$ cat config.mk
export PLATFORM = asap7
export DESIGN_NAME = drive_sequencer
export DESIGN_NICKNAME = d
export VERILOG_FILES = /design/src/rtl/drive_sequencer_pkg.sv /design/src/rtl/drive_sequencer_pwm.sv /design/src/rtl/drive_sequencer.sv
export SDC_FILE = /design/constraint.sdc
export NUM_CORES = 1
export LEC_CHECK = 0
export BUFFER_PORTS_ARGS = -buffer_cell BUFx3_ASAP7_75t_R
export CORE_ASPECT_RATIO = 1.5
export CORE_MARGIN = 1
export CORE_UTILIZATION = 60
export CORNER = WC
export DETAILED_ROUTE_END_ITERATION = 12
export GPL_TIMING_DRIVEN = 0
export PLACE_DENSITY = 0.89
export SETUP_SLACK_MARGIN = 50.0
export SKIP_LAST_GASP = 1
export SYNTH_ARGS = -nofsm -noshare
export SYNTH_HDL_FRONTEND = slang
export SYNTH_SLANG_ARGS = --single-unit
$ cat constraint.sdc
# times in ps, capacitances in fF
create_clock -name clk -period 1100 [get_ports clk]
set_clock_uncertainty 15 [all_clocks]
set_input_delay 110 -clock clk [delete_from_list [all_inputs] [get_ports clk]]
set_output_delay 110 -clock clk [all_outputs]
set_load 1 [all_outputs]
$ cat src/rtl/drive_sequencer_pkg.sv
// Shared definitions for the drive sequencer: state codes, dirControl and
// junction-decision (tdDir) codes, duty ratios in 1/16 units, and H-bridge
// input patterns.
package drive_sequencer_pkg;

  typedef enum logic [2:0] {
    ST_DRIVE        = 3'd0,
    ST_JNC_WAIT     = 3'd1,
    ST_JNC_STRAIGHT = 3'd2,
    ST_JNC_TURN     = 3'd3,
    ST_JNC_EXIT     = 3'd4,
    ST_JNC_BACK     = 3'd5,
    ST_HALT         = 3'd6
  } state_e;

  // dirControl[3:2] heading
  localparam logic [1:0] DC_PROCEED = 2'b00;
  localparam logic [1:0] DC_LEFT    = 2'b01;
  localparam logic [1:0] DC_RIGHT   = 2'b10;
  localparam logic [1:0] DC_STOP    = 2'b11;
  // dirControl[1:0] steering severity
  localparam logic [1:0] DC_VEER    = 2'b01;
  localparam logic [1:0] DC_HARD    = 2'b10;
  localparam logic [1:0] DC_PIVOT   = 2'b11;

  // junction decision codes
  localparam logic [2:0] TD_STOP     = 3'b000;
  localparam logic [2:0] TD_STRAIGHT = 3'b001;
  localparam logic [2:0] TD_LEFT     = 3'b010;
  localparam logic [2:0] TD_RIGHT    = 3'b011;
  localparam logic [2:0] TD_BACK     = 3'b100;

  // duty ratios, sixteenths of full scale
  localparam int RATIO_FULL        = 16;
  localparam int RATIO_VEER        = 8;
  localparam int RATIO_HARD        = 12;
  localparam int RATIO_NINETY      = 6;
  localparam int RATIO_NINETY_FAST = 12;

  localparam logic [3:0] HB_STRAIGHT = 4'b1010;
  localparam logic [3:0] HB_LEFT     = 4'b1001;
  localparam logic [3:0] HB_RIGHT    = 4'b0110;
  localparam logic [3:0] HB_STOP     = 4'b0000;

  // States in which the wheels may be turning; a collision pauses these.
  function automatic logic is_motion(state_e s);
    return !(s == ST_JNC_WAIT || s == ST_HALT);
  endfunction

endpackage

$ cat src/rtl/drive_sequencer_pwm.sv
// drive_pwm: one PWM channel. Free-running PWM_W-bit counter compared
// against a PWM_W+1-bit duty; duty 2^PWM_W gives a constant-high enable,
// duty 0 a constant-low enable. The enable is registered, so it follows a
// change of duty_tgt on the next clock edge.
// Optional feature macro: DRIVE_RAMP_EN -- applied duty climbs toward the
// target by 1 every RAMP_DIV cycles and drops to it immediately.
// Ports:
//   clk, rst      clock, asynchronous active-high reset
//   duty_tgt      target duty (PWM_W+1 bits)
//   en            registered PWM enable
module drive_pwm
  import drive_sequencer_pkg::*;
#(
  parameter int PWM_W    = 8,
  parameter int RAMP_DIV = 1024
) (
  input  logic           clk,
  input  logic           rst,
  input  logic [PWM_W:0] duty_tgt,
  output logic           en
);

`ifdef DRIVE_RAMP_EN
  localparam bit RAMP_EN = 1'b1;
`else
  localparam bit RAMP_EN = 1'b0;
`endif

  localparam int DIV_W = (RAMP_DIV > 1) ? $clog2(RAMP_DIV) : 1;
  localparam logic [DIV_W-1:0] DIV_LAST = DIV_W'(RAMP_DIV - 1);

  logic [PWM_W-1:0] cnt_q, cnt_d;
  logic [DIV_W-1:0] div_q, div_d;
  logic [PWM_W:0]   duty_q, duty_d, duty_eff;
  logic             en_q, en_d;

  // With the ramp disabled RAMP_EN is constant 0 and the ramp state folds
  // away, leaving the target duty applied directly.
  always_comb begin
    cnt_d  = cnt_q + 1'b1;
    div_d  = (div_q == DIV_LAST) ? '0 : div_q + 1'b1;
    duty_d = duty_q;
    if (duty_tgt < duty_q)
      duty_d = duty_tgt;
    else if (duty_tgt > duty_q && div_q == DIV_LAST)
      duty_d = duty_q + 1'b1;
    duty_eff = RAMP_EN ? duty_d : duty_tgt;
    // compare against the counter value that will be live after this edge
    en_d = ({1'b0, cnt_d} < duty_eff);
  end

  always_ff @(posedge clk or posedge rst) begin
    if (rst) begin
      cnt_q  <= '0;
      div_q  <= '0;
      duty_q <= '0;
      en_q   <= 1'b0;
    end else begin
      cnt_q  <= cnt_d;
      div_q  <= div_d;
      duty_q <= duty_d;
      en_q   <= en_d;
    end
  end

  assign en = en_q;

endmodule

$ cat src/rtl/drive_sequencer.sv
// drive_sequencer: line-follower drive sequencer. Decodes dirControl into
// H-bridge patterns and per-side PWM duties, stops at junctions, waits for a
// decision (tdValid/tdDir) and runs timed straight/turn/back maneuvers.
// A collision (colDetect low) pauses any motion state: enables drop, state
// and tick counter freeze. Optional macro DRIVE_RAMP_EN enables duty ramping
// inside drive_pwm.
// Ports:
//   clk, rst             clock, asynchronous active-high reset
//   colDetect            low = obstacle present
//   dirControl[3:0]      [3:2] heading, [1:0] severity
//   tdValid, tdDir[2:0]  junction decision
//   jncReq, jncDone      awaiting decision / maneuver-complete pulse
//   hbIn[3:0]            H-bridge inputs
//   hbEnA, hbEnB         PWM enables
//   state[2:0]           current state code
module drive_sequencer
  import drive_sequencer_pkg::*;
#(
  parameter int PWM_W          = 8,
  parameter int CNT_W          = 27,
  parameter int STRAIGHT_TICKS = 5_000_000,
  parameter int TURN_TICKS     = 75_000_000,
  parameter int BACK_TICKS     = 50_000_000,
  parameter int RAMP_DIV       = 1024
) (
  input  logic       clk,
  input  logic       rst,
  input  logic       colDetect,
  input  logic [3:0] dirControl,
  input  logic       tdValid,
  input  logic [2:0] tdDir,
  output logic       jncReq,
  output logic       jncDone,
  output logic [3:0] hbIn,
  output logic       hbEnA,
  output logic       hbEnB,
  output logic [2:0] state
);

  localparam int DW = PWM_W + 1;
  localparam logic [PWM_W:0] D_FULL   = DW'(RATIO_FULL        * (2**PWM_W) / 16);
  localparam logic [PWM_W:0] D_VEER   = DW'(RATIO_VEER        * (2**PWM_W) / 16);
  localparam logic [PWM_W:0] D_HARD   = DW'(RATIO_HARD        * (2**PWM_W) / 16);
  localparam logic [PWM_W:0] D_N90    = DW'(RATIO_NINETY      * (2**PWM_W) / 16);
  localparam logic [PWM_W:0] D_N90F   = DW'(RATIO_NINETY_FAST * (2**PWM_W) / 16);

  localparam logic [CNT_W-1:0] STR_LAST  = CNT_W'(STRAIGHT_TICKS - 1);
  localparam logic [CNT_W-1:0] TURN_LAST = CNT_W'(TURN_TICKS - 1);
  localparam logic [CNT_W-1:0] BACK_LAST = CNT_W'(BACK_TICKS - 1);

  state_e           state_q, state_d;
  logic [CNT_W-1:0] tick_q, tick_d;
  logic             rev_q, rev_d;
  logic             side_q, side_d;   // captured turn side, 1 = right
  logic             done_q, done_d;
  logic [3:0]       hb_q, hb_d;
  logic [PWM_W:0]   duty_a_q, duty_a_d, duty_b_q, duty_b_d;
  logic [PWM_W:0]   app_a, app_b;
  logic [3:0]       pat;
  logic             load;
  logic             paused;
  logic [1:0]       heading, mode;

  assign heading = dirControl[3:2];
  assign mode    = dirControl[1:0];
  assign paused  = !colDetect && is_motion(state_q);

  // next state, tick counter, flags
  always_comb begin
    state_d = state_q;
    tick_d  = tick_q;
    rev_d   = rev_q;
    side_d  = side_q;
    done_d  = 1'b0;
    case (state_q)
      ST_DRIVE:
        if (!paused && heading == DC_STOP) state_d = ST_JNC_WAIT;
      ST_JNC_WAIT, ST_HALT:
        // decisions are taken even during a collision; the maneuver state
        // then simply starts out paused
        if (tdValid) begin
          tick_d = '0;
          case (tdDir)
            TD_STOP:     state_d = ST_HALT;
            TD_STRAIGHT: begin state_d = ST_JNC_STRAIGHT; rev_d = 1'b0; end
            TD_LEFT:     begin state_d = ST_JNC_TURN; side_d = 1'b0; end
            TD_RIGHT:    begin state_d = ST_JNC_TURN; side_d = 1'b1; end
            TD_BACK:     begin state_d = ST_JNC_BACK; rev_d = ~rev_q; end
            default:     begin state_d = ST_DRIVE; rev_d = 1'b0; end
          endcase
        end
      ST_JNC_STRAIGHT:
        if (!paused) begin
          if (tick_q == STR_LAST) begin
            state_d = ST_DRIVE; tick_d = '0; done_d = 1'b1;
          end else tick_d = tick_q + 1'b1;
        end
      ST_JNC_TURN:
        if (!paused) begin
          if (tick_q == TURN_LAST) begin
            state_d = ST_JNC_EXIT; tick_d = '0;
          end else tick_d = tick_q + 1'b1;
        end
      ST_JNC_EXIT:
        if (!paused && heading != DC_STOP) begin
          state_d = ST_DRIVE; done_d = 1'b1;
        end
      ST_JNC_BACK:
        if (!paused) begin
          if (tick_q == BACK_LAST) begin
            state_d = ST_DRIVE; tick_d = '0; done_d = 1'b1;
          end else tick_d = tick_q + 1'b1;
        end
      default: state_d = ST_DRIVE;
    endcase
  end

  // outputs are decoded for the state being entered so they line up with
  // the registered state code
  always_comb begin
    hb_d     = hb_q;
    duty_a_d = duty_a_q;
    duty_b_d = duty_b_q;
    pat      = HB_STOP;
    load     = 1'b0;
    if (!paused) begin
      case (state_d)
        ST_DRIVE:
          case (heading)
            DC_PROCEED:
              if (mode == 2'b00) begin
                load = 1'b1; pat = HB_STRAIGHT; duty_a_d = D_FULL; duty_b_d = D_FULL;
              end
            DC_LEFT:
              case (mode)
                DC_VEER:  begin load = 1'b1; pat = HB_STRAIGHT; duty_a_d = D_VEER; duty_b_d = D_FULL; end
                DC_HARD:  begin load = 1'b1; pat = HB_LEFT;     duty_a_d = D_VEER; duty_b_d = D_HARD; end
                DC_PIVOT: begin load = 1'b1; pat = HB_LEFT;     duty_a_d = D_N90;  duty_b_d = D_N90F; end
                default: ;
              endcase
            DC_RIGHT:
              case (mode)
                DC_VEER:  begin load = 1'b1; pat = HB_STRAIGHT; duty_a_d = D_FULL; duty_b_d = D_VEER; end
                DC_HARD:  begin load = 1'b1; pat = HB_RIGHT;    duty_a_d = D_HARD; duty_b_d = D_VEER; end
                DC_PIVOT: begin load = 1'b1; pat = HB_RIGHT;    duty_a_d = D_N90F; duty_b_d = D_N90;  end
                default: ;
              endcase
            default: begin load = 1'b1; pat = HB_STOP; duty_a_d = '0; duty_b_d = '0; end
          endcase
        ST_JNC_STRAIGHT, ST_JNC_EXIT, ST_JNC_BACK: begin
          load = 1'b1; pat = HB_STRAIGHT; duty_a_d = D_FULL; duty_b_d = D_FULL;
        end
        ST_JNC_TURN:
          if (side_d) begin
            load = 1'b1; pat = HB_RIGHT; duty_a_d = D_N90F; duty_b_d = D_N90;
          end else begin
            load = 1'b1; pat = HB_LEFT;  duty_a_d = D_N90;  duty_b_d = D_N90F;
          end
        default: begin load = 1'b1; pat = HB_STOP; duty_a_d = '0; duty_b_d = '0; end
      endcase
    end
    // reverse swaps every motor's polarity; STOP stays all-off
    if (load) hb_d = (rev_d && pat != HB_STOP) ? ~pat : pat;
  end

  always_ff @(posedge clk or posedge rst) begin
    if (rst) begin
      state_q  <= ST_DRIVE;
      tick_q   <= '0;
      rev_q    <= 1'b0;
      side_q   <= 1'b0;
      done_q   <= 1'b0;
      hb_q     <= HB_STOP;
      duty_a_q <= '0;
      duty_b_q <= '0;
    end else begin
      state_q  <= state_d;
      tick_q   <= tick_d;
      rev_q    <= rev_d;
      side_q   <= side_d;
      done_q   <= done_d;
      hb_q     <= hb_d;
      duty_a_q <= duty_a_d;
      duty_b_q <= duty_b_d;
    end
  end

  // collision gates the applied duty directly so enables drop on the next edge
  assign app_a = colDetect ? duty_a_d : '0;
  assign app_b = colDetect ? duty_b_d : '0;

  drive_pwm #(.PWM_W(PWM_W), .RAMP_DIV(RAMP_DIV)) u_pwm_a (
    .clk(clk), .rst(rst), .duty_tgt(app_a), .en(hbEnA)
  );
  drive_pwm #(.PWM_W(PWM_W), .RAMP_DIV(RAMP_DIV)) u_pwm_b (
    .clk(clk), .rst(rst), .duty_tgt(app_b), .en(hbEnB)
  );

  assign hbIn    = hb_q;
  assign state   = state_q;
  assign jncReq  = (state_q == ST_JNC_WAIT) || (state_q == ST_HALT);
  assign jncDone = done_q;

endmodule

$ cat asap7_excerpts/config.mk
# Some lines of asap7/config.mk
# The design's config.mk overrides what is set with ?=.
export DONT_USE_CELLS          = *x1p*_ASAP7* *xp*_ASAP7*
export DONT_USE_CELLS          += SDF* ICG*
export IO_PLACER_H             ?= M4
export IO_PLACER_V             ?= M5
export MIN_ROUTING_LAYER       ?= M2
export MIN_CLK_ROUTING_LAYER   ?= M4
export MAX_ROUTING_LAYER       ?= M7
$ cat asap7_excerpts/tech.lef
# Some lines of asap7/lef/asap7_tech_1x_201209.lef
LAYER M2
  TYPE ROUTING ;
  DIRECTION HORIZONTAL ;
  WIDTH 0.018 ;
  PITCH 0.045 0.036 ;
END M2
LAYER M3
  TYPE ROUTING ;
  DIRECTION VERTICAL ;
  PITCH 0.036 ;
  WIDTH 0.018 ;
END M3
LAYER M4
  TYPE ROUTING ;
  DIRECTION HORIZONTAL ;
  PITCH 0.048 ;
  WIDTH 0.024 ;
END M4
LAYER M5
  TYPE ROUTING ;
  DIRECTION VERTICAL ;
  PITCH 0.048 ;
  WIDTH 0.024 ;
END M5
LAYER M6
  TYPE ROUTING ;
  DIRECTION HORIZONTAL ;
  PITCH 0.064 ;
  WIDTH 0.032 ;
END M6
LAYER M7
  TYPE ROUTING ;
  DIRECTION VERTICAL ;
  PITCH 0.064 ;
  WIDTH 0.032 ;
  TYPE ROUTING ;
  DIRECTION VERTICAL ;
END M7
# Some lines of asap7/lef/asap7sc7p5t_28_R_1x_220121a.lef
SITE asap7sc7p5t
  CLASS CORE ;
  SIZE 0.054 BY 0.270 ;
END asap7sc7p5t
$ cat asap7_excerpts/setRC.tcl
# Some lines of asap7/setRC.tcl
# Resistance in kohm and capacitance in fF, per um of wire. Final timing uses extracted values instead.
set_layer_rc -layer M2 -resistance 4.62311E-02 -capacitance 1.84542E-01
set_layer_rc -layer M3 -resistance 3.63251E-02 -capacitance 1.53955E-01
set_layer_rc -layer M4 -resistance 2.03083E-02 -capacitance 1.89434E-01
set_layer_rc -layer M5 -resistance 1.93005E-02 -capacitance 1.71593E-01
set_layer_rc -layer M6 -resistance 1.18619E-02 -capacitance 1.76146E-01
set_layer_rc -layer M7 -resistance 1.25311E-02 -capacitance 1.47030E-01
set_wire_rc -signal -resistance 3.23151E-02 -capacitance 1.73323E-01
set_wire_rc -clock -resistance 5.13971E-02 -capacitance 1.44549E-01
$ cat asap7_excerpts/cells.lib
/* Excerpt of the cell library that the flow read, with its values unchanged. Cells: for some kinds
   of gate, the type with the most instances after synthesis (run 1). Some cells of the worst setup
   path after layout (run 1) are included. Some of that path's arcs have their delay table, in full.
   Where several tables fit an arc's edges, the slowest sets its delay; tables that set no delay on
   this path are left out. Units and nominal conditions, the same in each file, are given once.
   Other cells, attributes and tables are omitted. */
/* asap7/lib/NLDM/asap7sc7p5t_AO_RVT_SS_nldm_211120.lib.gz */
library (asap7sc7p5t_AO_RVT_SS_nldm_211120) {
  delay_model : table_lookup;
  capacitive_load_unit (1,ff);
  leakage_power_unit : "1pW";
  time_unit : "1ps";
  voltage_unit : "1V";
  nom_temperature : 100;
  nom_voltage : 0.63;
  operating_conditions (PVT_0P63V_100C) {
    process : 1;
    temperature : 100;
    voltage : 0.63;
  }
  lu_table_template (delay_template_7x7_x1) {
    variable_1 : input_net_transition;
    variable_2 : total_output_net_capacitance;
  }
  cell (AO21x1_ASAP7_75t_R) {
    area : 0.08748;
    pin (Y) {
      direction : output;
      function : "(A1 * A2) + (B)";
      max_capacitance : 46.08;
      timing () {
        related_pin : "B";
        timing_sense : positive_unate;
        timing_type : combinational;
        when : "(!A1 * A2)";
        cell_fall (delay_template_7x7_x1) {
          index_1 ("5, 10, 20, 40, 80, 160, 320");
          index_2 ("0.72, 1.44, 2.88, 5.76, 11.52, 23.04, 46.08");
          values ( \
            "31.2939, 35.9284, 43.8623, 58.3496, 86.4216, 142.189, 253.517", \
            "32.5565, 37.1781, 45.1118, 59.6041, 87.6796, 143.442, 254.774", \
            "34.9007, 39.5338, 47.4676, 61.9615, 90.0488, 145.816, 257.153", \
            "39.6074, 44.2429, 52.202, 66.7101, 94.7986, 150.574, 261.908", \
            "46.4002, 51.3717, 59.6695, 74.382, 102.516, 158.295, 269.628", \
            "56.1711, 61.4026, 69.9784, 84.9869, 113.421, 169.265, 280.581", \
            "69.7435, 75.4813, 84.6152, 100.108, 128.731, 184.926, 296.471" \
          );
        }
      }
    }
    pin (A1) {
      direction : input;
      capacitance : 0.514506;
    }
    pin (A2) {
      direction : input;
      capacitance : 0.528252;
    }
    pin (B) {
      direction : input;
      capacitance : 0.529141;
    }
  }
}
/* asap7/lib/NLDM/asap7sc7p5t_INVBUF_RVT_SS_nldm_220122.lib.gz */
library (asap7sc7p5t_INVBUF_RVT_SS_nldm_211120) {
  cell (INVx1_ASAP7_75t_R) {
    area : 0.04374;
    leakage_power () {
      value : 707.158;
    }
    pin (Y) {
      direction : output;
      function : "!A";
      max_capacitance : 46.08;
    }
    pin (A) {
      direction : input;
      capacitance : 0.578766;
    }
  }
}
/* asap7/lib/NLDM/asap7sc7p5t_SEQ_RVT_SS_nldm_220123.lib */
library (asap7sc7p5t_SEQ_RVT_SS_nldm_220123) {
  lu_table_template (delay_template_7x7) {
    variable_1 : input_net_transition;
    variable_2 : total_output_net_capacitance;
  }
  cell (DFFASRHQNx1_ASAP7_75t_R) {
    area : 0.37908;
    leakage_power () {
      value : 4004.39;
    }
    pin (QN) {
      direction : output;
      function : "IQN";
      max_capacitance : 46.08;
      timing () {
        related_pin : "CLK";
        timing_sense : non_unate;
        timing_type : rising_edge;
        cell_fall (delay_template_7x7) {
          index_1 ("5, 10, 20, 40, 80, 160, 320");
          index_2 ("0.72, 1.44, 2.88, 5.76, 11.52, 23.04, 46.08");
          values ( \
            "80.3453, 89.6984, 103.894, 124.444, 157.11, 215.258, 327.35", \
            "82.1774, 91.5516, 105.75, 126.286, 158.988, 217.08, 329.112", \
            "85.879, 95.2297, 109.433, 129.978, 162.66, 220.817, 332.963", \
            "92.7843, 102.134, 116.347, 136.878, 169.595, 227.733, 339.94", \
            "103.8, 113.186, 127.4, 147.952, 180.674, 238.76, 350.848", \
            "119.48, 128.851, 143.06, 163.615, 196.357, 254.443, 366.515", \
            "141.763, 151.05, 165.217, 185.76, 218.484, 276.574, 388.898" \
          );
        }
      }
    }
    pin (CLK) {
      direction : input;
      capacitance : 0.433982;
    }
    pin (D) {
      direction : input;
      capacitance : 0.527811;
    }
    pin (RESETN) {
      direction : input;
      capacitance : 0.704025;
    }
    pin (SETN) {
      direction : input;
      capacitance : 1.02641;
    }
    ff (IQN,IQNN) {
      clear : "!SETN";
      clocked_on : "CLK";
      next_state : "!D";
      preset : "!RESETN";
    }
  }
}
/* asap7/lib/NLDM/asap7sc7p5t_SIMPLE_RVT_SS_nldm_211120.lib.gz */
library (asap7sc7p5t_SIMPLE_RVT_SS_nldm_211120) {
  cell (NAND2x1_ASAP7_75t_R) {
    area : 0.08748;
    leakage_power () {
      value : 1019.9;
    }
    pin (Y) {
      direction : output;
      function : "(!A) + (!B)";
      max_capacitance : 46.08;
    }
    pin (A) {
      direction : input;
      capacitance : 0.924899;
    }
    pin (B) {
      direction : input;
      capacitance : 0.924444;
    }
  }
}
* Word-level counts from Yosys, hierarchy flattened *
Index checks and enable logic that the tools add are counted.

storage, ports and cells
  bits in registers = 73
  output and inout bits = 11
  input port bits = 11

cells by class
  reductions and logical operators = 24
  $lt $le $gt $ge = 2
  equal/unequal tests = 28
  add/sub/neg operators = 3
  multiplexer cells = 60
  bitwise gates (word level) = 2

operator list
  operator                                                            number
  27-bit 2-to-1 mux                                                   7
  27-bit case mux with 4 select lines                                 1
  9-bit case mux with 3 select lines                                  4
  9-bit case mux with 2 select lines                                  4
  9-bit 2-to-1 mux                                                    6
  27-bit by 1-bit adder with 27-bit output (second input constant)    1
  27-bit by 23-bit == test with 1-bit output (second input constant)  1
  27-bit by 26-bit == test with 1-bit output (second input constant)  1
  27-bit == test (second input constant)                              1
  3-bit 2-to-1 mux                                                    9
  4-bit case mux with 3 select lines                                  2
  3-bit by 2-bit == test with 1-bit output (second input constant)    6
  3-bit == test (second input constant)                               6
  8-bit by 9-bit less-than comparator with 1-bit output               2
  3-bit case mux with 6 select lines                                  1
  8-bit by 1-bit adder with 8-bit output (second input constant)      2
  4-bit 2-to-1 mux                                                    4
  8-bit 2-to-1 mux                                                    2
  4-bit case mux with 2 select lines                                  2
  1-bit 2-to-1 mux                                                    13
  3-bit case mux with 4 select lines                                  1
  2-bit != test (second input constant)                               5
  2-bit OR reduction                                                  5
  3-bit logical NOT                                                   3
  14 further kinds                                                    30

* Depth between registers and ports, before layout *
Gate-level depths: netlist (run 1).

  depth in word-level cells = 15
  depth in mapped cells = 15
  mapped depth without buffers = 11

* Cells and area by module *
A second synthesis (run 1) with hierarchy kept.

second synthesis, totals
  cell total of the unflattened synthesis = 528
  area, all modules = 73.673 sq um

modules (own cells, without submodules)
  module           seq. area each (sq um)  area an instance (sq um)  times used  cells each
  drive_sequencer  20.849                  57.489                    1           416
  drive_pwm        3.412                   8.092                     2           56

* Least setup slack after synthesis (run 1) *
Ideal clock, no wire load.

  kind = flip-flop to flip-flop
  start point = reg tick_q[1]
  end point = reg u_pwm_a.en_q (netlist: u_pwm_a.en)
  setup slack = 282.9 ps
  path buffers = 2
  required time = 1047.4 ps
  stages on the path, launching flop included = 14
  data arrival time = 764.5 ps
  period minus slack after synthesis = 817.1 ps
  cell sequence = DFFASRHQNx1 -> OR4x1 -> OR4x1 -> OR5x1 -> OR3x1 -> AOI211x1 -> INVx2 -> BUFx6f -> OR4x1 -> BUFx4f -> AO21x1 -> AND4x1 -> AO221x1 -> AOI22x1

between the ends
  cells in the longest elaborated chain, start to end = 10

ends and longest elaborated chain
  what                                                                              RTL line                                                               text
  from (decl)                                                                       drive_sequencer.sv:52                                                  logic [CNT_W-1:0] tick_q, tick_d;
  from (signal assigned)                                                            drive_sequencer.sv:178                                                 tick_q <= tick_d;
  27-bit by 26-bit == test with 1-bit output (tied with other cells)                drive_sequencer.sv:110                                                 if (tick_q == BACK_LAST) begin
  3-bit 2-to-1 mux (on tied branches)                                               drive_sequencer.sv:110, drive_sequencer.sv:94, drive_sequencer.sv:100
  3-bit 2-to-1 mux (on tied branches)                                               drive_sequencer.sv:109, drive_sequencer.sv:93, drive_sequencer.sv:99
  3-bit case mux with 6 select lines (*)                                            drive_sequencer.sv:75                                                  case (state_q)
  net state_d[1]                                                                    drive_sequencer.sv:51                                                  state_e state_q, state_d;
  3-bit by 2-bit == test with 1-bit output / 3-bit == test (equally long branches)  drive_sequencer.sv:127                                                 case (state_d)
  3-bit OR reduction                                                                drive_sequencer.sv:127
  9-bit case mux with 3 select lines (*)                                            drive_sequencer.sv:127
  9-bit 2-to-1 mux (*)                                                              drive_sequencer.sv:126                                                 if (!paused) begin
  9-bit 2-to-1 mux (*)                                                              drive_sequencer.sv:189                                                 assign app_a = colDetect ? duty_a_d : '0;
  8-bit by 9-bit less-than comparator with 1-bit output (*)                         drive_sequencer_pwm.sv:49                                              en_d = ({1'b0, cnt_d} < duty_eff);
  net u_pwm_a.en_d                                                                  drive_sequencer_pwm.sv:35                                              logic en_q, en_d;
  to (signal assigned)                                                              drive_sequencer_pwm.sv:62                                              en_q <= en_d;
  to (decl)                                                                         drive_sequencer_pwm.sv:35

Mark *: on every way through the listed nets, which the timed path passes. The rest lies on a longest branch.
A chain may end at the register's enable or synchronous reset.

* Worst setup path after layout (run 1) *
Ends and elaborated chain as after synthesis.

* Cells and area after synthesis (run 1), for the excerpt's cell types *
cells by type
  cell                           number  area of all instances (sq um)
  DFFASRHQNx1                    73      27.673
  INVx1                          42      1.837
  NAND2x1                        34      2.974
  AO21x1                         28      2.449
  types not in the excerpt (37)  339     36.508
  all cells                      516     71.442

* Worst setup path after layout (run 1), arc by arc *
Extracted parasitics: loads include the wires, and delays are computed at the effective capacitance, not at the whole load.

start of the path
  kind = flip-flop to flip-flop
  clock arrival at the launching flip-flop = 92.8 ps

arcs
  cell         arc        edge in and out  wire delay to the input (ps)  slew at the input (ps)  output load (fF)  arc delay (ps)  output arrival (ps)
  DFFASRHQNx1  CLK -> QN  rise -> fall     0.0                           37.9                    2.66              113.3           206.1
  OR4x1        B -> Y     fall -> fall     0.2                           58.4                    2.82              79.8            286.1
  OR4x1        D -> Y     fall -> fall     0.3                           44.9                    0.80              64.2            350.6
  OR5x1        B -> Y     fall -> fall     0.1                           24.4                    2.75              83.9            434.7
  OR3x1        C -> Y     fall -> fall     0.4                           49.0                    0.95              53.0            488.1
  AOI211x1     A2 -> Y    fall -> rise     0.1                           21.3                    7.33              85.8            573.9
  INVx2        A -> Y     rise -> fall     1.7                           172.6                   2.38              39.3            615.0
  BUFx6f       A -> Y     fall -> fall     0.2                           46.4                    6.39              41.0            656.1
  OR4x1        C -> Y     fall -> fall     0.6                           19.6                    5.92              91.6            748.3
  BUFx4f       A -> Y     fall -> fall     1.9                           77.2                    9.48              57.9            808.0
  AO21x1       B -> Y     fall -> fall     0.9                           34.1                    0.63              37.6            846.5
  AND4x1       A -> Y     fall -> fall     0.0                           14.4                    0.48              22.6            869.2
  AO221x1      A2 -> Y    fall -> fall     0.0                           10.7                    1.44              51.5            920.7
  AOI22x1      A1 -> Y    fall -> rise     0.2                           26.6                    0.62              23.1            943.9

end of the path
  data arrival time = 944.0 ps
  required time = 1148.8 ps
  setup slack = 204.8 ps

==> impl_metrics.env, run 1 <==
export IMPL_fmax_mhz=1120
export IMPL_m3_length_um=818
export IMPL_arrival_ps=944
export IMPL_maxCapViolCount=0
export IMPL_netlist_top_cells_count="DFFASRHQNx1 (73), INVx1 (42), NAND2x1 (34), OR3x1 (33), AND3x1 (32)"
export IMPL_status="completed"
export IMPL_max_slew_margin_pct=46.1
export IMPL_fin_setup_tns_ps=0
export IMPL_synth_top_area_cell="DFFASRHQNx1"
export IMPL_clk_latency_ps=94
export IMPL_syn_avg_cell_area_um2=0.138
export IMPL_drtPass1Iterations=4
export IMPL_drt_first_iter_violations=117
export IMPL_cts_tree="built"
export IMPL_synthCells=516
export IMPL_area_growth_pct=14.2
export IMPL_min_period_over_period_pct=81.4
export IMPL_ys_seq_area_share_pct=38.7
export IMPL_setup_viol_count_final=0
export IMPL_drc=0
export IMPL_cts_buffer_depth=2
export IMPL_cp_end_kind="flip-flop"
export IMPL_rsz0062_at_grt="no"
export IMPL_critical_path_startpoint_type="flip-flop"
export IMPL_whs_ps=16.4
export IMPL_yosysMostFrequentCell="DFFASRHQNx1"
export IMPL_synth_top_area_share_pct=38.7
export IMPL_worst_pin_slew_ps=173
export IMPL_grt_pass1_vias=4837
export IMPL_grt_util_all_layers_pct=10.2
export IMPL_grt_max_degree=29
export IMPL_die_width_um=10.9
export IMPL_synthArstFlopShare_pct=100
export IMPL_topRoutingLayerUsed="M5"
export IMPL_fp_dieArea_um2=168
export IMPL_cts_sinks=73
export IMPL_synth_distinct_cells=41
export IMPL_leakage_nw=837
export IMPL_io_buffers=18
export IMPL_worstPathRequired_ps=1149
export IMPL_diodes=0
export IMPL_clk_pin_slew_ps=38
export IMPL_cts_resized=0
export IMPL_post_route_min_period_ps=895
export IMPL_hpwl_mm=1.07
export IMPL_die_h_um=15.4
export IMPL_ios=22
export IMPL_slew_viol_final=0
export IMPL_wire_per_inst_um=1.89
export IMPL_cts_hold_buf=0
export IMPL_cts_inserted_buffers=9
export IMPL_htreeDepth=3
export IMPL_cts_setup_buffers=0
export IMPL_ys_flop_type="DFFASRHQNx1"
export IMPL_synth_warnings=1
export IMPL_m4_length_um=109
export IMPL_m2Wirelength_um=409
export IMPL_drtAntennaViolNets=0
export IMPL_ys_ff_latch=73
export IMPL_vdd_drop_max_mv=1.14
export IMPL_final_hold_viol_count=0
export IMPL_core_area_um2=117
export IMPL_netlist_area_um2=71.4
export IMPL_rows=49
export IMPL_fin_nets=630
export IMPL_grt_pass1_wl_mm=2.23
export IMPL_worstPathMaxFanout=10
export IMPL_layout_drive_gt1_share_pct=32.1
export IMPL_grt_ovfl_total=0
export IMPL_num_vias=5181
export IMPL_via_per_inst=7.18
export IMPL_synth_area_leaders="DFFASRHQNx1 (39%), NAND2x1 (4.2%), OR3x1 (4.0%)"
export IMPL_finalWirelength_mm=1.36
export IMPL_p_per_area_mw_per_mm2=2750
export IMPL_clock_root_buffer="BUFx4"
export IMPL_place_gp_congestion=0.588
export IMPL_hold_path_class="input pin to async pin"
export IMPL_critical_path_class="flip-flop to flip-flop"
export IMPL_start_util_pct=61.0
-- layer usage --
| layer | global-route usage (%) | vias to the layer above |
|---|---|---|
| M2 | 18.9 | 2894 |
| M5 | 2.31 | 0 |
| M3 | 25.4 | 294 |
| M1 | - | 1959 |
| M4 | 2.32 | 34 |
| M7 | 0 | - |
| M6 | 0 | 0 |
-- where the power goes --
part | leakage [nW] | switching [W] | total [W] | internal (W)
logic | 656 | 0.0000622 | 0.000120 | 0.0000573
registers | 152 | 0.00000604 | 0.0000633 | 0.0000571
clock network | 29.1 | 0.0000241 | 0.0000414 | 0.0000172
total | 837 | 0.0000923 | 0.000225 | 0.000132
-- cells in the final DEF, fill, tap and decap left out, types with 23 or more instances in the layout --
master | netlist | routed
OR3x1 | 33 | 33
OR2x2 | 25 | 25
DFFASRHQNx1 | 73 | 73
TIEHIx1 | 1 | 73
OA21x2 | 28 | 28
NAND2x1 | 34 | 34
AND3x1 | 32 | 32
INVx1 | 42 | 41
AND2x2 | 25 | 25
AO21x1 | 28 | 28
OAI21x1 | 23 | 23
-- sequential cells by signal, summed over array words and instances (netlist names) --
| name | count |
|---|---|
| u_pwm_a.cnt_q | 8 |
| u_pwm_b.en | 1 |
| hbIn | 4 |
| duty_a_q | 9 |
| rev_q | 1 |
| u_pwm_b.cnt_q | 8 |
| state | 3 |
| jncDone | 1 |
| u_pwm_a.en | 1 |
| tick_q | 27 |
| side_q | 1 |
| duty_b_q | 9 |
-- logic make-up (layout without fill, tap and decap cells) --
| logic type | count (synthesis) | count (layout) | synth area share [%] |
|---|---|---|---|
| AO/OA/AOI/OAI | 126 | 126 | 20.8 |
| other | 1 | 73 | 0.0612 |
| buffers and inverters | 73 | 109 | 5.86 |
| flip-flops | 73 | 73 | 38.7 |
| AND/OR/NAND/NOR | 213 | 213 | 27.9 |
| adder cells (fa/ha/maj) | 2 | 2 | 0.367 |
| XOR/XNOR | 28 | 28 | 6.29 |
-- path summary, 6_finish.rpt --
| kind | start | to | slack, ps | depth (start not counted) |
|---|---|---|---|---|
| hold reg to reg | duty_a_q[7]$_DFF_PP0_ | duty_a_q[7]$_DFF_PP0_ | 70 | 1 |
| min in group clk | tdDir[0] | side_q$_DFF_PP0_ | 62 | 4 |
| max in group asynchronous | rst | tick_q[2]$_DFFE_PP0P_ | 950 | 3 |
| setup / recovery | tick_q[1]$_DFFE_PP0P_ | u_pwm_a.en$_DFF_PP0_ | 205 | 13 |
| hold / removal | rst | duty_b_q[1]$_DFF_PP0_ | 16 | 2 |
| setup reg to reg | tick_q[1]$_DFFE_PP0P_ | u_pwm_a.en$_DFF_PP0_ | 205 | 13 |
-- worst max-delay path, cell delays in order (launching register included) --
cell and delay [ps]:
DFFASRHQNx1 113, OR4x1 80, OR4x1 64, OR5x1 84
OR3x1 53, AOI211x1 86, INVx2 39, BUFx6f 41
OR4x1 92, BUFx4f 58, AO21x1 38, AND4x1 23
AO221x1 51, AOI22x1 23
-- area by class of cell --
type | count | area [µm²]
fillers | 604 | 35.5
well taps | 98 | 2.86
inverters | 47 | 2.16
plain buffers | 26 | 2.06
clock buffers | 10 | 1.12
repair buffers | 20 | 2.22
clock inverters | 6 | 0.802
tie cells | 73 | 3.19
flip-flops and latches | 73 | 27.7
multi-input cells | 369 | 39.5
-- stage by stage --
stage / area, µm² / setup WS, ps / util [%] / std cells / total power, W
finish: 81.6 / 205 / 69.7 / 722 / 0.000225
global route: 81.6 / 189 / 69.7 / 722 / 0.000233
CTS: 81.6 / 215 / 69.7 / 722 / 0.000224
detailed placement: 79.7 / 219 / 68.0 / 706 / 0.000184
global placement: 79.0 / 231 / 67.4 / 704 / 0.000181
floorplan: 74.6 / 283 / - / 588 / 0.000164
Note: power is estimated with default switching activity, not from simulation.
==> run 2, diff against run 1 <==
--- a/config.mk
+++ b/config.mk
@@ -8,11 +8,11 @@
 export BUFFER_PORTS_ARGS = -buffer_cell BUFx3_ASAP7_75t_R
 export CORE_ASPECT_RATIO = 1.5
 export CORE_MARGIN = 1
-export CORE_UTILIZATION = 60
+export CORE_UTILIZATION = 56
 export CORNER = WC
 export DETAILED_ROUTE_END_ITERATION = 12
 export GPL_TIMING_DRIVEN = 0
-export PLACE_DENSITY = 0.89
+export PLACE_DENSITY = 0.87
 export SETUP_SLACK_MARGIN = 50.0
 export SKIP_LAST_GASP = 1
 export SYNTH_ARGS = -nofsm -noshare
==> constraint.sdc (replaced) <==
# times in ps, capacitances in fF
create_clock -name clk -period 794 [get_ports clk]
set_clock_uncertainty 15 [all_clocks]
set_input_delay 79.4 -clock clk [delete_from_list [all_inputs] [get_ports clk]]
set_output_delay 79.4 -clock clk [all_outputs]
set_load 1 [all_outputs]
==> run 2 against run 1 <==
Final cell count increased by 5.5%. Register-to-register slack got worse by 180 ps. Sequential share of layout area decreased by 1.4 points. Largest power group unchanged.
==> impl_metrics.env, run 2 (same netlist as run 1, synthesis figures left out) <==
export IMPL_grt_ovfl_total=0
export IMPL_cp_end_kind="flip-flop"
export IMPL_worstPathRequired_ps=840
export IMPL_min_period_over_period_pct=96.5
export IMPL_hold_path_class="input pin to async pin"
export IMPL_p_per_area_mw_per_mm2=4000
export IMPL_clk_pin_slew_ps=36
export IMPL_netSwitchingFraction_pct=38.7
export IMPL_drt_first_iter_violations=157
export IMPL_maxCapViolCount=0
export IMPL_rr_startpoint="tick_q[0]$_DFFE_PP0P_"
export IMPL_grt_pass1_wl_mm=2.29
export IMPL_largest_reg_flops=27
export IMPL_slowest_delay_ps=99
export IMPL_top_register="tick_q"
export IMPL_pwr_share_seq_pct=25.7
export IMPL_final_hold_viol_count=0
export IMPL_fmax_mhz=1310
export IMPL_slew_viol_final=0
export IMPL_critical_path_class="flip-flop to flip-flop"
export IMPL_r2r_end="u_pwm_a.en$_DFF_PP0_"
export IMPL_layout_common_cells="DFFASRHQNx1 (73), TIEHIx1 (73), BUFx2 (53), INVx1 (40), NAND2x1 (34)"
export IMPL_rows=50
export IMPL_io_buffers=18
export IMPL_drtAntennaViolNets=0
export IMPL_endpoint="u_pwm_a.en$_DFF_PP0_"
export IMPL_cts_sinks=73
export IMPL_p_clk_share_pct=17.5
export IMPL_diodes=0
export IMPL_crit_start="tick_q[0]$_DFFE_PP0P_"
export IMPL_status="completed"
export IMPL_cts_buffer_depth=2
export IMPL_cts_tree="built"
export IMPL_grt_util_all_layers_pct=9.96
export IMPL_fin_nets=668
export IMPL_drc=0
export IMPL_pwr_share_comb_pct=56.8
export IMPL_worstPathMaxFanout=7
export IMPL_die_width_um=11.2
export IMPL_slowest_stage="DFFASRHQNx1"
export IMPL_path_cells="OR4x1 -> OR4x1 -> OR5x1 -> OR3x1 -> AOI211x1 -> INVx2 -> BUFx6f -> OR4x2 -> OR5x1 -> AND4x1 -> AO221x1 -> AOI22x1"
export IMPL_wire_per_inst_um=1.88
export IMPL_post_route_min_period_ps=766
export IMPL_place_gp_congestion=0.576
export IMPL_critical_path_startpoint_type="flip-flop"
export IMPL_vdd_drop_max_mv=1.59
export IMPL_layout_drive_gt1_share_pct=36.7
export IMPL_max_slew_margin_pct=64.4
export IMPL_hpwl_mm=1.08
export IMPL_fp_dieArea_um2=178
export IMPL_via_per_inst=7.01
export IMPL_ios=22
export IMPL_arrival_ps=812
export IMPL_clk_latency_ps=93
export IMPL_area_growth_pct=19.0
export IMPL_start_util_pct=57.6
export IMPL_core_area_um2=124
export IMPL_htreeDepth=3
export IMPL_finalWirelength_mm=1.43
export IMPL_top_regs="tick_q (27), duty_a_q (9), duty_b_q (9)"
export IMPL_power_switching_w=0.000131
export IMPL_cell_internal_pwr_w=0.000208
export IMPL_fin_setup_tns_ps=0
export IMPL_setup_viol_count_final=0
export IMPL_rsz0062_at_grt="yes"
export IMPL_worstRegToRegCells=12
export IMPL_die_h_um=15.8
export IMPL_clock_root_buffer="BUFx4"
export IMPL_grt_pass1_vias=5083
export IMPL_num_vias=5345
export IMPL_worst_pin_slew_ps=114
export IMPL_leakage_nw=914
export IMPL_cts_inserted_buffers=9
export IMPL_finalPower_w=0.000340
export IMPL_r2r_setup_slack_ps=28
export IMPL_drtPass1Iterations=4
export IMPL_grt_max_degree=29
[run 2: changes by cell type in the layout (fill, tap and decap cells not counted), moves of 2 or more]
cell,before,now
INVx4,1,3
AO21x2,0,2
BUFx2,21,53
BUFx6f,1,8
AO21x1,28,26
[run 2: layout make-up]
| type | count | area, µm² |
|---|---|---|
| buffer | 26 | 2.43 |
| tie | 73 | 3.19 |
| fill | 580 | 38.9 |
| sequential | 73 | 27.7 |
| clock inverter | 3 | 0.248 |
| inverter | 47 | 2.25 |
| timing repair buffer | 58 | 5.03 |
| clock buffer | 13 | 1.57 |
| multi-input combinational | 369 | 39.7 |
| tap | 100 | 2.92 |
[run 2: how the worst min path moves through the flow]
stage,from,endpoint,depth (start not counted),slack (ps)
finish,rst,duty_b_q[4]$_DFF_PP0_,3,16
global route,rst,tick_q[20]$_DFFE_PP0P_,3,12
CTS,rst,duty_b_q[3]$_DFF_PP0_,3,14
detailed placement,duty_a_q[0]$_DFF_PP0_,duty_a_q[0]$_DFF_PP0_,1,73
global placement,duty_b_q[0]$_DFF_PP0_,duty_b_q[0]$_DFF_PP0_,1,71
floorplan,duty_a_q[7]$_DFF_PP0_,duty_a_q[7]$_DFF_PP0_,1,66
[run 2: metal layers]
metal  up-vias  GRT usage (%)  wire, µm
M1        2035              -         -
M6           0              0         0
M3         292           24.2       849
M5           0           3.53        53
M2        2974           17.9       419
M7           -              0         0
M4          44           2.09       106
[run 2: timing repair]
item	in CTS	in global routing
setup buffers	28	8
gates resized for setup	8	7
hold buffers	1	0
pin swaps	21	13
cloned	0	1
endpoints found under the hold margin	20	0
setup endpoints to repair	8	5
[run 2: power by group through the flow]
stage	logic [W]	clock network [W]	registers, W
after floorplan	0.000140	0	0.0000883
after global placement	0.000162	0	0.0000897
after detailed placement	0.000166	0	0.0000896
after CTS	0.000183	0.0000593	0.0000874
after global routing	0.000201	0.0000619	0.0000881
final	0.000193	0.0000593	0.0000874
[run 2: per-stage QoR]
step	hold slack [ps]	cells	util, %	worst slack, ps	instance area [µm²]
CTS	14.5	753	67.8	23.5	84.0
finish	15.7	762	68.6	27.7	85.0
floorplan	65.8	588	-	-22.1	74.8
detailed placement	72.8	708	64.4	-92.1	79.9
global route	12.2	762	68.6	11.8	85.0
global placement	71.5	706	63.9	-80.7	79.2
[run 2: worst max-delay path: cells and delay by family, from the launching register on]
kind | cells | cell delay [ps]
AO/OA/AOI/OAI | 3 | 113
flip-flops | 1 | 99
AND/OR/NAND/NOR | 7 | 455
buffers and inverters | 2 | 51
==> run 3, diff against run 2 <==
--- a/config.mk
+++ b/config.mk
@@ -8,11 +8,11 @@
 export BUFFER_PORTS_ARGS = -buffer_cell BUFx3_ASAP7_75t_R
 export CORE_ASPECT_RATIO = 1.5
 export CORE_MARGIN = 1
-export CORE_UTILIZATION = 56
+export CORE_UTILIZATION = 51
 export CORNER = WC
 export DETAILED_ROUTE_END_ITERATION = 12
 export GPL_TIMING_DRIVEN = 0
-export PLACE_DENSITY = 0.87
+export PLACE_DENSITY = 0.82
 export SETUP_SLACK_MARGIN = 50.0
 export SKIP_LAST_GASP = 1
 export SYNTH_ARGS = -nofsm -noshare
==> run 3 against run 2 <==
Critical path depth is 1 higher. Critical path type unchanged. Non-clock buffer count is 4 higher. Largest power group unchanged. Sequential share of layout area is 0.12 points lower. Critical endpoint is now u_pwm_b.en$_DFF_PP0_.
==> impl_metrics.env, run 3 (same netlist as run 1, synthesis figures left out) <==
export IMPL_status="completed"
export IMPL_critical_path_class="flip-flop to flip-flop"
export IMPL_power_switching_w=0.000136
export IMPL_wire_per_inst_um=1.91
export IMPL_ios=22
export IMPL_leakage_nw=916
export IMPL_fmax_mhz=1310
export IMPL_grt_pass1_wl_mm=2.34
export IMPL_arrival_ps=843
export IMPL_cp_end_kind="flip-flop"
export IMPL_core_area_um2=138
export IMPL_p_per_area_mw_per_mm2=3950
export IMPL_layout_common_cells="DFFASRHQNx1 (73), TIEHIx1 (73), BUFx2 (47), INVx1 (40), NAND2x1 (34)"
export IMPL_finalPower_w=0.000337
export IMPL_hold_path_class="input pin to async pin"
export IMPL_area_growth_pct=19.4
export IMPL_final_hold_viol_count=0
export IMPL_max_slew_margin_pct=67.6
export IMPL_m4_length_um=110
export IMPL_rr_startpoint="tick_q[3]$_DFFE_PP0P_"
export IMPL_dpl_cell_area_um2=80.1
export IMPL_cts_inserted_buffers=9
export IMPL_via_per_inst=6.95
export IMPL_layout_drive_gt1_share_pct=36.8
export IMPL_r2r_setup_slack_ps=30
export IMPL_finalInstanceArea_um2=85.3
export IMPL_start_util_pct=51.9
export IMPL_top_regs="tick_q (27), duty_a_q (9), duty_b_q (9)"
export IMPL_setup_viol_count_final=0
export IMPL_pwr_share_seq_pct=25.9
export IMPL_die_h_um=16.5
export IMPL_cts_sinks=73
export IMPL_path_cells="OR4x1 -> OR4x1 -> OR5x1 -> OR3x1 -> AOI211x1 -> INVx2 -> BUFx6f -> BUFx6f -> OR5x1 -> AND3x2 -> OR5x1 -> OA22x2 -> AO21x1"
export IMPL_cell_internal_pwr_w=0.000201
export IMPL_min_period_over_period_pct=96.3
export IMPL_critical_path_startpoint_type="flip-flop"
export IMPL_netSwitchingFraction_pct=40.2
export IMPL_finish_utilization_pct=62.0
export IMPL_clk_latency_ps=94
export IMPL_rsz0062_at_grt="yes"
export IMPL_slowest_stage="DFFASRHQNx1"
export IMPL_num_vias=5357
export IMPL_io_buffers=18
export IMPL_pwr_share_comb_pct=58.8
export IMPL_grt_util_all_layers_pct=9.46
export IMPL_top_register="tick_q"
export IMPL_die_width_um=11.7
export IMPL_drc=0
export IMPL_r2r_end="u_pwm_b.en$_DFF_PP0_"
export IMPL_drtPass1Iterations=4
export IMPL_whs_ps=9.98
export IMPL_hpwl_mm=1.10
export IMPL_worstPathRequired_ps=873
export IMPL_cts_tree="built"
export IMPL_m3_length_um=873
export IMPL_diodes=0
export IMPL_htreeDepth=3
export IMPL_crit_top_cell="OR5x1"
export IMPL_drt_first_iter_violations=131
export IMPL_worst_pin_slew_ps=104
export IMPL_grt_max_degree=31
export IMPL_clk_pin_slew_ps=38
export IMPL_slew_viol_final=0
export IMPL_grt_pass1_vias=4973
export IMPL_finalWirelength_mm=1.47
export IMPL_m2Wirelength_um=428
export IMPL_grt_ovfl_total=0
export IMPL_clock_root_buffer="BUFx4"
export IMPL_drtAntennaViolNets=0
export IMPL_post_route_min_period_ps=764
export IMPL_maxCapViolCount=0
export IMPL_fp_dieArea_um2=192
export IMPL_largest_reg_flops=27
export IMPL_worstRegToRegCells=13
export IMPL_fin_nets=672
export IMPL_place_gp_congestion=0.602
export IMPL_rows=53
export IMPL_vdd_drop_max_mv=1.80
export IMPL_worstPathMaxFanout=4
export IMPL_cts_buffer_depth=2
export IMPL_p_clk_share_pct=15.3
export IMPL_slowest_delay_ps=100
[run 3: cell types whose count changed in the layout (fill, tap and decap cells not counted), sizes merged]
cell,delta
INV,+3
[run 3: cell type report]
type	count	area, µm²
tie cells	73	3.19
clock buffers	9	0.919
plain buffers	26	2.43
well taps	106	3.09
multi-input cells	369	39.7
inverters	47	2.23
clock inverters	6	0.539
fillers	704	52.2
repair buffers	62	5.57
flip-flops and latches	73	27.7
[run 3: layer usage]
layer / up-vias / track usage [%]
M7: - / 0
M3: 303 / 23.4
M5: 2 / 3.20
M1: 2042 / -
M2: 2959 / 16.8
M6: 0 / 0
M4: 51 / 1.90
[run 3: worst max-delay path, delay by kind of cell, from the launching register on]
| family | cells | cell delay (ps) |
|---|---|---|
| simple gates | 7 | 461 |
| compound gates | 3 | 111 |
| flops | 1 | 100 |
| buf+inv | 3 | 75 |
[run 3: per-stage QoR]
stage | setup slack (ps) | instances | TNS [ps]
floorplan | -22.1 | 588 | -29.8
global placement | -85.2 | 712 | -172
detailed placement | -88.2 | 714 | -190
CTS | 26.8 | 760 | 0
global route | 11.4 | 771 | 0
finish | 29.7 | 771 | 0
[run 3: how the worst max path moves through the flow]
stage	start	end	slack, ps
6_report	tick_q[3]$_DFFE_PP0P_	u_pwm_b.en$_DFF_PP0_	30
3_5_place_dp	tick_q[1]$_DFFE_PP0P_	u_pwm_a.en$_DFF_PP0_	-88
2_1_floorplan	tick_q[1]$_DFFE_PP0P_	u_pwm_a.en$_DFF_PP0_	-22
4_1_cts	tick_q[0]$_DFFE_PP0P_	u_pwm_b.en$_DFF_PP0_	27
3_3_place_gp	tick_q[1]$_DFFE_PP0P_	u_pwm_a.en$_DFF_PP0_	-85
5_1_grt	tick_q[3]$_DFFE_PP0P_	u_pwm_a.en$_DFF_PP0_	11
[run 3: power by group through the flow]
stage / logic [W] / registers [W] / clock network, W
after floorplan: 0.000140 / 0.0000883 / 0
after global placement: 0.000163 / 0.0000896 / 0
after detailed placement: 0.000166 / 0.0000895 / 0
after CTS: 0.000190 / 0.0000873 / 0.0000521
after global routing: 0.000206 / 0.0000881 / 0.0000546
final: 0.000198 / 0.0000874 / 0.0000515
[run 3: what timing repair did]
action                     4_1_cts  5_1_grt
hold endpoints to repair        17        0
hold buffers                     1        0
setup buffers                   30       11
gates cloned                     0        0
gates resized for setup          9        6
setup endpoints to repair        8        5
pin swaps                       21       10
